`src/rtl/pixel_pkg.sv`:
```
// Shared types and sizing for the pixel row scheduler: pixel/row types,
// source tags and scheduler states.
package pixel_pkg;
  localparam int PIXEL_W = 6;
  localparam int ROW_LEN = 8;  // power of 2, at least 2
  localparam int CNT_W   = $clog2(ROW_LEN);

  typedef logic [PIXEL_W-1:0] pixel_t;
  typedef pixel_t [ROW_LEN-1:0] pixel_row_t;

  typedef enum logic {SRC_BG = 1'b0, SRC_SPR = 1'b1} src_t;
  typedef enum logic {IDLE = 1'b0, SHIFT = 1'b1} sched_state_t;
endpackage

```
`src/rtl/row_shifter.sv`:
```
// Holds one latched tile row and walks it from slot ROW_LEN-1 down to slot 0.
// With SPRITE_XFLIP_EN defined, a flagged row is stored reversed on load.
module row_shifter
  import pixel_pkg::*;
(
  input  logic       clk_in,
  input  logic       rst_in,
  input  logic       clear,
  input  logic       load,
  input  pixel_row_t load_row,
  input  logic       load_flip,
  input  logic       advance,
  output pixel_t     pixel,
  output logic       last_pixel
);
  logic [CNT_W-1:0] count;
  logic [CNT_W-1:0] slot;
  pixel_row_t       row_q;
  pixel_row_t       load_val;

`ifdef SPRITE_XFLIP_EN
  always_comb begin
    load_val = load_row;
    if (load_flip) begin
      for (int i = 0; i < ROW_LEN; i++) load_val[i] = load_row[ROW_LEN-1-i];
    end
  end
`else
  logic unused_flip;
  assign unused_flip = load_flip;
  assign load_val    = load_row;
`endif

  // Loading restarts the walk, so a row latched on the final write needs no bubble.
  always_ff @(posedge clk_in or posedge rst_in) begin
    if (rst_in) begin
      row_q <= '0;
      count <= '0;
    end else if (clear) begin
      count <= '0;
    end else if (load) begin
      row_q <= load_val;
      count <= '0;
    end else if (advance) begin
      count <= count + CNT_W'(1);
    end
  end

  assign slot       = CNT_W'(ROW_LEN - 1) - count;
  assign pixel      = row_q[slot];
  assign last_pixel = (count == CNT_W'(ROW_LEN - 1));
endmodule

```
`src/rtl/pixel_row_scheduler.sv`:
```
// Arbitrates background and sprite row fetchers (sprite wins) and serializes the
// granted row into the pixel FIFO, one pixel per cycle. Macro: SPRITE_XFLIP_EN.
module pixel_row_scheduler
  import pixel_pkg::*;
(
  input  logic       clk_in,
  input  logic       rst_in,
  input  logic       flush_in,
  input  logic       bg_req_in,
  input  pixel_row_t bg_row_in,
  output logic       bg_ack_out,
  input  logic       spr_req_in,
  input  pixel_row_t spr_row_in,
  input  logic       spr_flip_in,
  output logic       spr_ack_out,
  input  logic       fifo_full_in,
  output logic       fifo_wr_out,
  output pixel_t     fifo_data_out,
  output logic       fifo_src_out,
  output logic       busy_out,
  output logic       row_done_out
);
  // Handshakes: a requester holds *_req_in with its row stable until it sees
  // the one-cycle *_ack_out; a pixel moves on any edge where fifo_wr_out is 1.
  sched_state_t state, next_state;
  src_t         src_q;
  logic         grant_bg, grant_spr, load, wr, last_pixel;
  pixel_t       shift_pixel, last_data;
  pixel_row_t   load_row;

  always_comb begin
    next_state = state;
    grant_bg   = 1'b0;
    grant_spr  = 1'b0;
    wr         = 1'b0;
    case (state)
      IDLE: begin
        grant_spr = spr_req_in & ~flush_in;
        grant_bg  = bg_req_in & ~spr_req_in & ~flush_in;
        if (grant_spr || grant_bg) next_state = SHIFT;
      end
      SHIFT: begin
        wr = ~fifo_full_in & ~flush_in;
        // Requests are only looked at again on the final write of a row.
        if (wr && last_pixel) begin
          grant_spr = spr_req_in;
          grant_bg  = bg_req_in & ~spr_req_in;
          if (!(spr_req_in || bg_req_in)) next_state = IDLE;
        end
      end
      default: next_state = IDLE;
    endcase
    if (flush_in) next_state = IDLE;
  end

  assign load     = grant_spr | grant_bg;
  assign load_row = grant_spr ? spr_row_in : bg_row_in;

  row_shifter u_row_shifter (
    .clk_in     (clk_in),
    .rst_in     (rst_in),
    .clear      (flush_in),
    .load       (load),
    .load_row   (load_row),
    .load_flip  (grant_spr & spr_flip_in),
    .advance    (wr),
    .pixel      (shift_pixel),
    .last_pixel (last_pixel)
  );

  always_ff @(posedge clk_in or posedge rst_in) begin
    if (rst_in) begin
      state        <= IDLE;
      src_q        <= SRC_BG;
      bg_ack_out   <= 1'b0;
      spr_ack_out  <= 1'b0;
      row_done_out <= 1'b0;
      last_data    <= '0;
    end else begin
      state        <= next_state;
      bg_ack_out   <= grant_bg;
      spr_ack_out  <= grant_spr;
      row_done_out <= wr & last_pixel;
      if (load) src_q <= grant_spr ? SRC_SPR : SRC_BG;
      if (wr) last_data <= shift_pixel;
    end
  end

  // Outside SHIFT the data bus keeps showing the last pixel actually written.
  assign fifo_wr_out   = wr;
  assign fifo_data_out = (state == SHIFT) ? shift_pixel : last_data;
  assign fifo_src_out  = src_q;
  assign busy_out      = (state == SHIFT);
endmodule

```
`config.mk`:
```
export PLATFORM = asap7
export DESIGN_NAME = pixel_row_scheduler
export DESIGN_NICKNAME = d
export VERILOG_FILES = /design/src/rtl/pixel_pkg.sv /design/src/rtl/row_shifter.sv /design/src/rtl/pixel_row_scheduler.sv
export SDC_FILE = /design/constraint.sdc
export NUM_CORES = 1
export LEC_CHECK = 0
export ABC_AREA = 1
export BUFFER_PORTS_ARGS = -buffer_cell BUFx3_ASAP7_75t_R
export CORE_ASPECT_RATIO = 0.5
export CORE_MARGIN = 1
export CORE_UTILIZATION = 61
export CORNER = BC
export CTS_BUF_LIST = BUFx8_ASAP7_75t_R BUFx16f_ASAP7_75t_R
export DETAILED_ROUTE_END_ITERATION = 6
export GPL_TIMING_DRIVEN = 0
export PLACE_DENSITY = 0.88
export SETUP_SLACK_MARGIN = 20.0
export SYNTH_ARGS = -nofsm -noshare
export SYNTH_HDL_FRONTEND = slang
export SYNTH_SLANG_ARGS = --single-unit
```
`constraint.sdc`:
```
# times in ps, capacitances in fF
create_clock -name clk_in -period 360 [get_ports clk_in]
set_input_delay 18 -clock clk_in [delete_from_list [all_inputs] [get_ports clk_in]]
set_output_delay 18 -clock clk_in [all_outputs]
set_load 3 [all_outputs]
```
==> results of run 1 <==
[cells in the mapped netlist, drive strengths merged]
master     instances
XOR2               1
BUF               43
NOR2              53
AO22               1
AOI21             60
AND3               1
INV               68
NAND3             48
DFFASRHQN         62
AND2               1
OAI21             85
TIEHI              1
OR2               50
AO21               2
NAND2             81
[routing by layer]
metal / global-route usage / share of wire
M6: 0 / 0
M3: 0.243 / 0.48
M7: 0 / 0
M4: 0.0359 / 0.13
M5: 0.0358 / 0.050
M2: 0.275 / 0.34
[how the worst max path moves through the flow]
stage	startpoint	end	slack, ps	depth (start not counted)
2_1_floorplan	u_row_shifter.count[1]$_DFFE_PP0P_	fifo_data_out[0]	164	8
3_3_place_gp	u_row_shifter.count[1]$_DFFE_PP0P_	fifo_data_out[2]	137	9
3_5_place_dp	u_row_shifter.count[1]$_DFFE_PP0P_	fifo_data_out[4]	134	9
4_1_cts	u_row_shifter.count[1]$_DFFE_PP0P_	fifo_data_out[1]	91	9
5_1_grt	u_row_shifter.count[1]$_DFFE_PP0P_	fifo_data_out[1]	80	9
6_report	u_row_shifter.count[1]$_DFFE_PP0P_	fifo_data_out[1]	89	9
[report_power, final]
group          total (W)  switching [W]  leakage (nW)  internal (W)
logic           0.000356       0.000202          42.1      0.000154
registers       0.000308      0.0000356          6.89      0.000273
clock network   0.000233       0.000102          1.72      0.000131
[cells in the final DEF, fill, tap and decap left out, drive strengths merged]
cell,synthesis,routed
AO22,1,1
OR2,50,50
XOR2,1,1
BUF,43,234
AO21,2,2
TIEHI,1,62
NAND3,48,48
DFFASRHQN,62,62
AND3,1,1
OAI21,85,85
NOR2,53,53
AND2,1,1
INV,68,74
AOI21,60,60
NAND2,81,81
[registers in the layout (all words and copies together), names as in the netlist]
register             count
busy_out                 1
fifo_src_out             1
u_row_shifter.row_q     48
u_row_shifter.count      3
bg_ack_out               1
last_data                6
spr_ack_out              1
row_done_out             1
[logic make-up after synthesis]
logic type / count (synthesis)
AND/OR/NAND/NOR: 234
buffers and inverters: 111
flip-flops: 62
other: 1
XOR/XNOR: 1
AO/OA/AOI/OAI: 148
[final cells by class]
type,instances,area (sq um)
Inverter,68,3.02
Sequential cell,62,23.5
Clock buffer,10,1.75
Tap cell,56,1.63
Fill cell,533,22.4
Tie cell,62,2.71
Buffer,43,3.56
Timing Repair Buffer,181,15.1
Clock inverter,6,0.350
Multi-Input combinational cell,383,41.6
[timing repair]
item,4_1_cts,5_1_grt
hold buffers,68,0
resized for setup,0,0
endpoints found under the hold margin,70,0
[worst min-delay path: cells and delay by family]
| family | cells | cell delay (ps) |
|---|---|---|
| AO/OA/AOI/OAI | 2 | 12 |
| buffers and inverters | 2 | 22 |
[through the flow]
stage	setup slack, ps	cells	util	hold WS, ps	total power (W)
floorplan	164	618	-	17.9	0.000572
global placement	137	786	0.743	30.0	0.000645
detailed placement	134	787	0.745	30.3	0.000650
CTS	90.8	871	0.807	0.0343	0.000896
global route	80.1	871	0.807	0.0679	0.000923
finish	88.7	871	0.807	0.0546	0.000897
==> key figures, run 1 <==
Synth
  • Complex-gate fraction of the synthesized area: 0.240
  • Largest family of logic cells by synthesized area: simple AND/OR/NAND/NOR gates
  • Post-synthesis cell type count: 21
  • Sequential element share of the synthesized area: 0.328
  • Adder-cell share of the synthesized area: 0
  • Syn avg cell area: 0.129 sq um
  • Area leader, netlist: DFFASRHQNx1
  • Cell count after synthesis: roughly 560
  • FF+latch count, synth: 62
  • Yosys top cell area share: 0.328
  • XOR/XNOR share of the synthesized area: 0.00224
  • Simple-gate area share of the yosys netlist: 0.338
  • Largest cells by area after synthesis: DFFASRHQNx1 (33%), OAI21x1 (14%), NAND3x1 (11%)
  • Syn Std Cell Area: 71.7 sq um
  • Warnings from Yosys: 1

Route
  • Routed len/inst: about 1.8 um
  • Final wirelength: 1.59 mm
  • Routed vias/inst: 6.45
  • WL M3: roughly 760 um
  • Via count: 5620
  • First-pass detailed-route iteration total: 4
  • Wl on M2: 542 um
  • DR iter-0 viols: between 90 and 100
  • Final ANT Viol Nets: 0
  • DRC: 0
  • WL M4: 206 um

Floorplanning
  • Core Rows: 28
  • Top Ports: 115
  • Full die area: 168 sq um
  • Placeable Area: 116 sq um
  • Die width: 17.3 um
  • Starting density of the core: 0.621
  • Die span in y: 9.67 um

Setup path
  • Critical R2R Launch: busy_out$_DFF_PP0_
  • Setup CP Type: reg2out
  • Crit end category: output pin
  • CP arrival: approximately 250 ps
  • R2R cell count: 9
  • Reg2reg end: u_row_shifter.row_q[11]$_DFFE_PP0P_
  • CP Max Fanout: 10
  • CP max stage delay: 38 ps
  • Crit path max-delay cell type: DFFASRHQNx1
  • Buf/Inv on CP: 4
  • CP Cell Sequence: BUFx2 > INVx1 > BUFx2 > NOR2x1 > OAI21x1 > AOI21x1 > OAI21x1 > NAND2x1 > BUFx3
  • Flop-to-flop setup slack: between 100 and 150 ps
  • CP startpoint kind: register
  • CP Data Required Time: 342 ps
  • Crit-path leading delay family: buffers and inverters

GRT
  • Largest net degree at the start of global routing: 43
  • Congestion Overflow GR: 0
  • Global-route wire length before repair: 2.54 mm
  • Vias in the first global route: ~5500
  • GRT Total Usage: 0.121

Place
  • Post-DP Area: 86.1 sq um
  • Post-detail-place hpwl: ~1.2 mm
  • Gpl congestion: 0.561
  • Input/output buffers: 112

Clock tree
  • Clk slew on worst S/H paths: 11 ps
  • Max Root-Sink Buffers: 2
  • Sinks on Clock Net: 62
  • CTS tree: done
  • Root Driver: BUFx8
  • TritonCTS buffer count: 9
  • Worst-Skew Late Latency: approximately 40 ps
  • H-tree Lvls: 3
  • Post-CTS Setup Repair Bufs: 0

Timing
  • Setup-failing EPs final: 0
  • Crit share post-route: 0.754
  • Final Max Tran Viols: 0
  • TNS Setup: 0 ps
  • Fin. Hold Viols: 0
  • Worst Tran Pin Value: 77.0 ps
  • Unrepaired setup endpoints after global routing: no
  • Minimum clock period: 271 ps
  • Final Skew: about 2.1 ps
  • Max-slew headroom: 0.759
  • Fmax: 3690 MHz

Cells and area
  • Diode count: 0
  • Area growth, synth to finish: 30.0%
  • Final #Nets: 913
  • Post-route cell area: 93.2 sq um
  • Share of cells above drive strength 1: 0.364

Hold path
  • Hold path depth: 4
  • Hold EP: u_row_shifter.row_q[17]$_DFFE_PP0P_
  • Hold WC Path Type: in2reg
  • Worst hold start: bg_row_in[17]

Outcome
  • Status: completed

Power
  • PwrDens: 9630 nW/um^2
  • Max VDD drop: 3830 uV
  • Leakage power: 50.7 nW

Run
  • Max-Cap Viols: 0
Note: power is estimated with default switching activity, not from simulation.
==> inputs of run 2 (changes only) <==
CORE_UTILIZATION = 51   (was 61)
PLACE_DENSITY = 0.79   (was 0.88)
clock period = 230 ps   (was 360 ps; I/O delays follow)
==> run 2 against run 1 <==
Compared with the run above: clock skew increased by 0.38 ps; via count increased by 3.8%; setup slack got worse by 73 ps; core utilization decreased by 7.7 points; count of clock-buffer cells in the layout decreased by 1; power increased by 59%; critical endpoint is now fifo_data_out[0]; global-route usage decreased by 1.4 points; sequential share of layout area decreased by 1.5 points; final area increased by 6.1%; largest cell class unchanged; non-clock buffer count increased by 50; register-to-register slack got worse by 120 ps.
==> key figures, run 2 (synthesis results as in run 1) <==
Cells and area
  • Share of cells above drive strength 1: 0.404 (+0.0397)
  • Most frequent cells in the layout: BUFx3 (133), BUFx2 (119), OAI21x1 (85)
  • Area growth, synth to finish: 37.9%
  • Max reg flops: 48 (unchanged)
  • Diode count: 0 (unchanged)
  • Most common cell after layout, fill and taps aside: BUFx3
  • Final #Nets: 964 (+5.6%)
  • # fillers: 682 (+28%)
  • Layout Utilization: 0.729 (-0.0773)
  • Post-route cell area: 98.9 sq um (+6.1%)
  • Regs by FF count: u_row_shifter.row_q x48, last_data x6, u_row_shifter.count x3
  • Top reg by flops: u_row_shifter.row_q

Timing
  • TNS Setup: 0 ps (unchanged)
  • Fmax: 4660 MHz
  • Final Skew: 2.47 ps (+0.383 ps)
  • Worst Tran Pin Value: 110 ps (+32.5 ps)
  • Crit share post-route: 0.933
  • Fin. Hold Viols: 0 (unchanged)
  • Max-slew headroom: 0.658 (-0.102)
  • Minimum clock period: 215 ps
  • Unrepaired setup endpoints after global routing: yes
  • Setup WS post-layout: 15.4 ps (-73.3 ps)
  • Setup-failing EPs final: 0 (unchanged)
  • Final Max Tran Viols: 0 (unchanged)

Setup path
  • Setup CP Type: reg2out
  • Buf/Inv on CP: 4 (unchanged)
  • CP Max Fanout: 7 (-3)
  • CP Data Required Time: 219 ps (-124 ps)
  • Crit path max-delay cell type: DFFASRHQNx1
  • CP Cell Sequence: BUFx6f > INVx6 > BUFx6f > NOR2x1 > OAI21x1 > AOI21x1 > OAI21x1 > NAND2x1 > BUFx3
  • Crit-path leading delay family: buffers and inverters
  • Crit end category: output pin
  • CP arrival: 203 ps (-50 ps)
  • CP Depth: 9 (unchanged)
  • R2R cell count: 9 (unchanged)
  • CP startpoint kind: register
  • CP max stage delay: 42 ps (+4 ps)

Route
  • Wl on M2: 619 um (+14%)
  • Via count: 5832 (+3.8%)
  • Routed vias/inst: 6.30 (-2.4%)
  • Routed len/inst: 1.82 um (-0.37%)
  • Final ANT Viol Nets: 0 (unchanged)
  • DR iter-0 viols: 80 (-19%)
  • WL M4: 183 um (-11%)
  • Final wirelength: 1.68 mm (+5.9%)
  • WL M3: 794 um (+4.6%)
  • DRC: 0 (unchanged)
  • First-pass detailed-route iteration total: 3 (-1)

GRT
  • Congestion Overflow GR: 0 (unchanged)
  • GRT Total Usage: 0.107 (-0.0142)
  • Vias in the first global route: 5689 (+3.7%)
  • Global-route wire length before repair: 2.64 mm (+3.8%)
  • Largest net degree at the start of global routing: 33 (-23%)

Place
  • Post-DP Area: 86.2 sq um (+0.14%)
  • Place WS: 9.96 ps (-124 ps)
  • Input/output buffers: 112 (unchanged)
  • Gpl congestion: 0.586 (+4.5%)
  • Post-detail-place hpwl: 1.22 mm (+0.75%)

Clock tree
  • Clk slew on worst S/H paths: 12 ps (about the same)
  • Max Root-Sink Buffers: 2 (unchanged)
  • Worst-Skew Late Latency: 41 ps (about the same)
  • Root Driver: BUFx8
  • TritonCTS buffer count: 9 (unchanged)
  • Sinks on Clock Net: 62 (unchanged)
  • CTS tree: done
  • H-tree Lvls: 3 (unchanged)

Hold path
  • Hold path depth: 4 (unchanged)
  • Hold WC Path Type: in2reg

Floorplanning
  • Die width: 18.8 um (+8.3%)
  • Starting density of the core: 0.529 (-0.0918)
  • Core Rows: 30 (+7.1%)
  • Full die area: 195 sq um (+16%)
  • Placeable Area: 136 sq um (+17%)
  • Die span in y: 10.4 um (+7.4%)
  • Top Ports: 115 (unchanged)

Power
  • Total power: 0.00142 W (+59%)
  • PwrDens: 14400 nW/um^2 (+50%)
  • Leakage power: 57.0 nW (+12%)
  • Max VDD drop: 6500 uV (+70%)

Outcome
  • Status: completed

Run
  • Max-Cap Viols: 0 (unchanged)
-- run 2: changes by cell type in the layout (fill, tap and decap cells not counted), sizes merged --
cell | before | now
INV | 74 | 75
NAND2 | 81 | 82
BUF | 234 | 283
-- run 2: repair_timing --
item	4_1_cts	5_1_grt
setup endpoints to repair	40	60
hold buffers	100	0
setup buffers	6	6
endpoints found under the hold margin	82	0
resized for setup	37	26
pin swaps	6	4
gates cloned	2	5
-- run 2: worst paths after layout --
path                                                         start                                   to  slack [ps]
worst max-delay path            u_row_shifter.count[1]$_DFFE_PP0P_                     fifo_data_out[0]          15
worst min-delay path                                spr_row_in[42]  u_row_shifter.row_q[42]$_DFFE_PP0P_           3
worst max register to register  u_row_shifter.count[1]$_DFFE_PP0P_  u_row_shifter.row_q[15]$_DFFE_PP0P_          21
worst min register to register            fifo_src_out$_DFFE_PP0P_             fifo_src_out$_DFFE_PP0P_          49
max in group asynchronous                                   rst_in  u_row_shifter.row_q[30]$_DFFE_PP0P_         157
min in group asynchronous                                   rst_in               row_done_out$_DFF_PP0_           3
-- run 2: where the power goes --
group | switching, W | total (W) | internal (W)
clock | 0.000160 | 0.000346 | 0.000186
combinational | 0.000326 | 0.000596 | 0.000270
sequential | 0.0000557 | 0.000482 | 0.000427
-- run 2: area by class of cell --
class,instances,area (sq um),area share
Multi-Input combinational cell,384,41.7,0.422
Sequential cell,62,23.5,0.238
Timing Repair Buffer,231,19.2,0.194
Buffer,43,4.91,0.0497
Inverter,68,3.15,0.0318
Tie cell,62,2.71,0.0274
Tap cell,60,1.75,0.0177
Clock buffer,9,1.57,0.0159
Clock inverter,7,0.394,0.00398
-- run 2: per-layer routing --
| metal | track usage | part of all wire | vias to the layer above |
|---|---|---|---|
| M2 | 0.248 | 0.37 | 3089 |
| M5 | 0.0366 | 0.050 | 0 |
| M3 | 0.207 | 0.47 | 361 |
| M4 | 0.0293 | 0.11 | 75 |
| M6 | 0 | 0 | 0 |
| M7 | 0 | 0 | - |
| M1 | - | - | 2307 |
-- run 2: tightest hold or removal path: cells and delay by family --
family          cells  cell delay, ps
simple gates        2              28
buf+inv             1              10
compound gates      1               7
-- run 2: metrics by stage --
step,std cells,hold WS [ps]
after floorplan,618,11.4
after global placement,790,23.5
after detailed placement,791,23.5
after CTS,915,1.40
after global routing,926,2.07
final,926,2.97
==> inputs of run 3 (changes only) <==
ABC_CLOCK_PERIOD_IN_PS = 230   (was not set)
HOLD_SLACK_MARGIN = 8.0   (was not set)
SLEW_MARGIN = 20   (was not set)
==> run 3 against run 2 <==
Compared with the run above: via count is 9.4% higher; hold slack better by 5.8 ps; clock power is essentially flat; power increased by 2.7%; core utilization increased by 4.9 points; sequential share of layout area shrank 1.5 points; wire length rose by 8.7%; maximum frequency up 0.48%; critical path depth unchanged; flip-flop and latch count unchanged.
==> key figures, run 3 (synthesis results as in run 1) <==
Timing
  • Crit share post-route: 0.929 (-0.00444)
  • Minimum clock period: 214 ps (-1.02 ps)
  • Worst hold-check slack: 8.73 ps (+5.76 ps)
  • Worst Tran Pin Value: 115 ps (+5.29 ps)
  • Fin. Hold Viols: 0 (unchanged)
  • Unrepaired setup endpoints after global routing: yes
  • Max-slew headroom: 0.641 (-0.0165)
  • Final Max Tran Viols: 0 (unchanged)
  • TNS Setup: 0 ps (unchanged)
  • Final Skew: 2.45 ps (-0.0253 ps)
  • Fmax: 4680 MHz (+0.48%)
  • Setup-failing EPs final: 0 (unchanged)

Route
  • WL M3: 889 um (+12%)
  • WL M4: 211 um (+15%)
  • Final ANT Viol Nets: 0 (unchanged)
  • Routed vias/inst: 6.25 (-0.83%)
  • Final wirelength: 1.83 mm (+8.7%)
  • Routed len/inst: 1.79 um (-1.5%)
  • DR iter-0 viols: 103 (+29%)
  • DRC: 0 (unchanged)
  • First-pass detailed-route iteration total: 3 (unchanged)
  • Via count: 6383 (+9.4%)
  • Wl on M2: 639 um (+3.2%)

Setup path
  • CP startpoint kind: register
  • Setup CP Type: reg2out
  • CP arrival: 202 ps (about the same)
  • CP Data Required Time: 219 ps (about the same)
  • Crit end category: output pin
  • Reg2reg end: u_row_shifter.row_q[35]$_DFFE_PP0P_
  • R2R cell count: 9 (unchanged)
  • Flop-to-flop setup slack: 22 ps (about the same)
  • CP Max Fanout: 7 (unchanged)
  • Critical R2R Launch: u_row_shifter.count[2]$_DFFE_PP0P_

Power
  • Switching power: 0.000554 W (+2.3%)
  • Cell Int Power: 0.000908 W (+2.9%)
  • Sw frac: 0.379 (-0.00145)
  • Total power: 0.00146 W (+2.7%)
  • Flop pwr share: 0.331 (-0.008)
  • PwrDens: 13900 nW/um^2 (-3.8%)
  • Clk pwr share: 0.236 (-0.007)
  • Logic pwr share: 0.433 (+0.015)
  • Max VDD drop: 6300 uV (-3.0%)
  • Leakage power: 60.4 nW (+5.9%)

Cells and area
  • Most frequent cells in the layout: BUFx2 (220), BUFx3 (130), OAI21x1 (85)
  • Final #Nets: 1060 (+10%)
  • Share of cells above drive strength 1: 0.464 (+0.0595)
  • Max reg flops: 48 (unchanged)
  • Top reg by flops: u_row_shifter.row_q
  • Area growth, synth to finish: 47.1%
  • Diode count: 0 (unchanged)
  • Regs by FF count: u_row_shifter.row_q x48, last_data x6, u_row_shifter.count x3
  • Post-route cell area: 105 sq um (+6.7%)
  • Most common cell after layout, fill and taps aside: BUFx2

Floorplanning
  • Starting density of the core: 0.529 (unchanged)
  • Placeable Area: 136 sq um (unchanged)
  • Die span in y: 10.4 um (unchanged)
  • Top Ports: 115 (unchanged)
  • Die width: 18.8 um (unchanged)
  • Core Rows: 30 (unchanged)
  • Full die area: 195 sq um (unchanged)

Clock tree
  • Sinks on Clock Net: 62 (unchanged)
  • CTS tree: done
  • H-tree Lvls: 3 (unchanged)
  • Clk slew on worst S/H paths: 11 ps (about the same)
  • Root Driver: BUFx8
  • Worst-Skew Late Latency: 41 ps (about the same)
  • Max Root-Sink Buffers: 2 (unchanged)
  • TritonCTS buffer count: 9 (unchanged)

Hold path
  • Worst hold start: spr_row_in[3]
  • Hold EP: u_row_shifter.row_q[3]$_DFFE_PP0P_
  • Hold WC Path Type: in2reg
  • Hold path depth: 4 (unchanged)

Place
  • Gpl congestion: 0.586 (unchanged)
  • Post-DP Area: 86.2 sq um (unchanged)
  • Input/output buffers: 112 (unchanged)
  • Post-detail-place hpwl: 1.22 mm (unchanged)

GRT
  • Congestion Overflow GR: 0 (unchanged)
  • Global-route wire length before repair: 2.79 mm (+5.6%)
  • GRT Total Usage: 0.113 (+0.00588)
  • Vias in the first global route: 6050 (+6.3%)
  • Largest net degree at the start of global routing: 33 (unchanged)

Run
  • Max-Cap Viols: 0 (unchanged)

Outcome
  • Status: completed
run 3: cell count changes in the layout (fill, tap and decap cells not counted):
cell / before / now
BUFx12f: 4 / 3
BUFx6f: 14 / 11
BUFx3: 133 / 130
BUFx4f: 3 / 6
NAND2x2: 4 / 3
BUFx2: 119 / 220
run 3: area by class of cell:
class,instances,area [sq um]
plain buffers,43,4.68
flip-flops and latches,62,23.5
multi-input cells,383,41.6
inverters,68,3.15
fillers,622,30.1
clock inverters,7,0.394
tie cells,62,2.71
well taps,60,1.75
clock buffers,9,1.57
repair buffers,328,26.1
run 3: how the worst max path moves through the flow:
stage / startpoint / to / slack [ps] / cells after the start
floorplan: busy_out$_DFF_PP0_ / u_row_shifter.row_q[38]$_DFFE_PP0P_ / 37 / 9
CTS: u_row_shifter.count[1]$_DFFE_PP0P_ / fifo_data_out[4] / 17 / 9
global placement: u_row_shifter.count[1]$_DFFE_PP0P_ / fifo_data_out[2] / 12 / 9
global route: u_row_shifter.count[1]$_DFFE_PP0P_ / fifo_data_out[4] / 10 / 9
finish: u_row_shifter.count[1]$_DFFE_PP0P_ / fifo_data_out[1] / 16 / 9
detailed placement: u_row_shifter.count[1]$_DFFE_PP0P_ / fifo_data_out[0] / 10 / 9
run 3: power by group through the flow:
stage	sequential, W	combinational [W]	clock [W]
final	0.000483	0.000633	0.000345
after global routing	0.000487	0.000660	0.000359
after CTS	0.000483	0.000601	0.000347
after detailed placement	0.000489	0.000528	0
after global placement	0.000490	0.000521	0
after floorplan	0.000482	0.000414	0
run 3: critical path, stage by stage, from the launching register on:
cell	delay, ps
DFFASRHQNx1	42
BUFx6f	19
INVx6	10
BUFx6f	15
NOR2x1	9
OAI21x1	11
AOI21x1	15
OAI21x1	13
NAND2x1	7
BUFx3	15
run 3: stage by stage:
step / instances / setup WS [ps] / utilization
floorplan: 618 / 37.5 / -
global placement: 790 / 12.1 / 0.634
detailed placement: 791 / 9.96 / 0.636
CTS: 979 / 16.8 / 0.750
global route: 1022 / 9.80 / 0.778
finish: 1022 / 16.4 / 0.778
run 3: what timing repair did:
action / CTS / global route
setup endpoints to repair: 40 / 60
setup buffers: 6 / 8
resized for setup: 37 / 12
hold buffers: 164 / 35
gates cloned: 2 / 0
endpoints found under the hold margin: 89 / 35
pin swaps: 6 / 5
run 3: routing by layer:
layer / share of wire / track usage / up-vias
M1: - / - / 2498
M2: 0.35 / 0.255 / 3377
M3: 0.49 / 0.225 / 433
M4: 0.12 / 0.0312 / 75
M5: 0.048 / 0.0379 / 0
M6: 0 / 0 / 0
M7: 0 / 0 / -
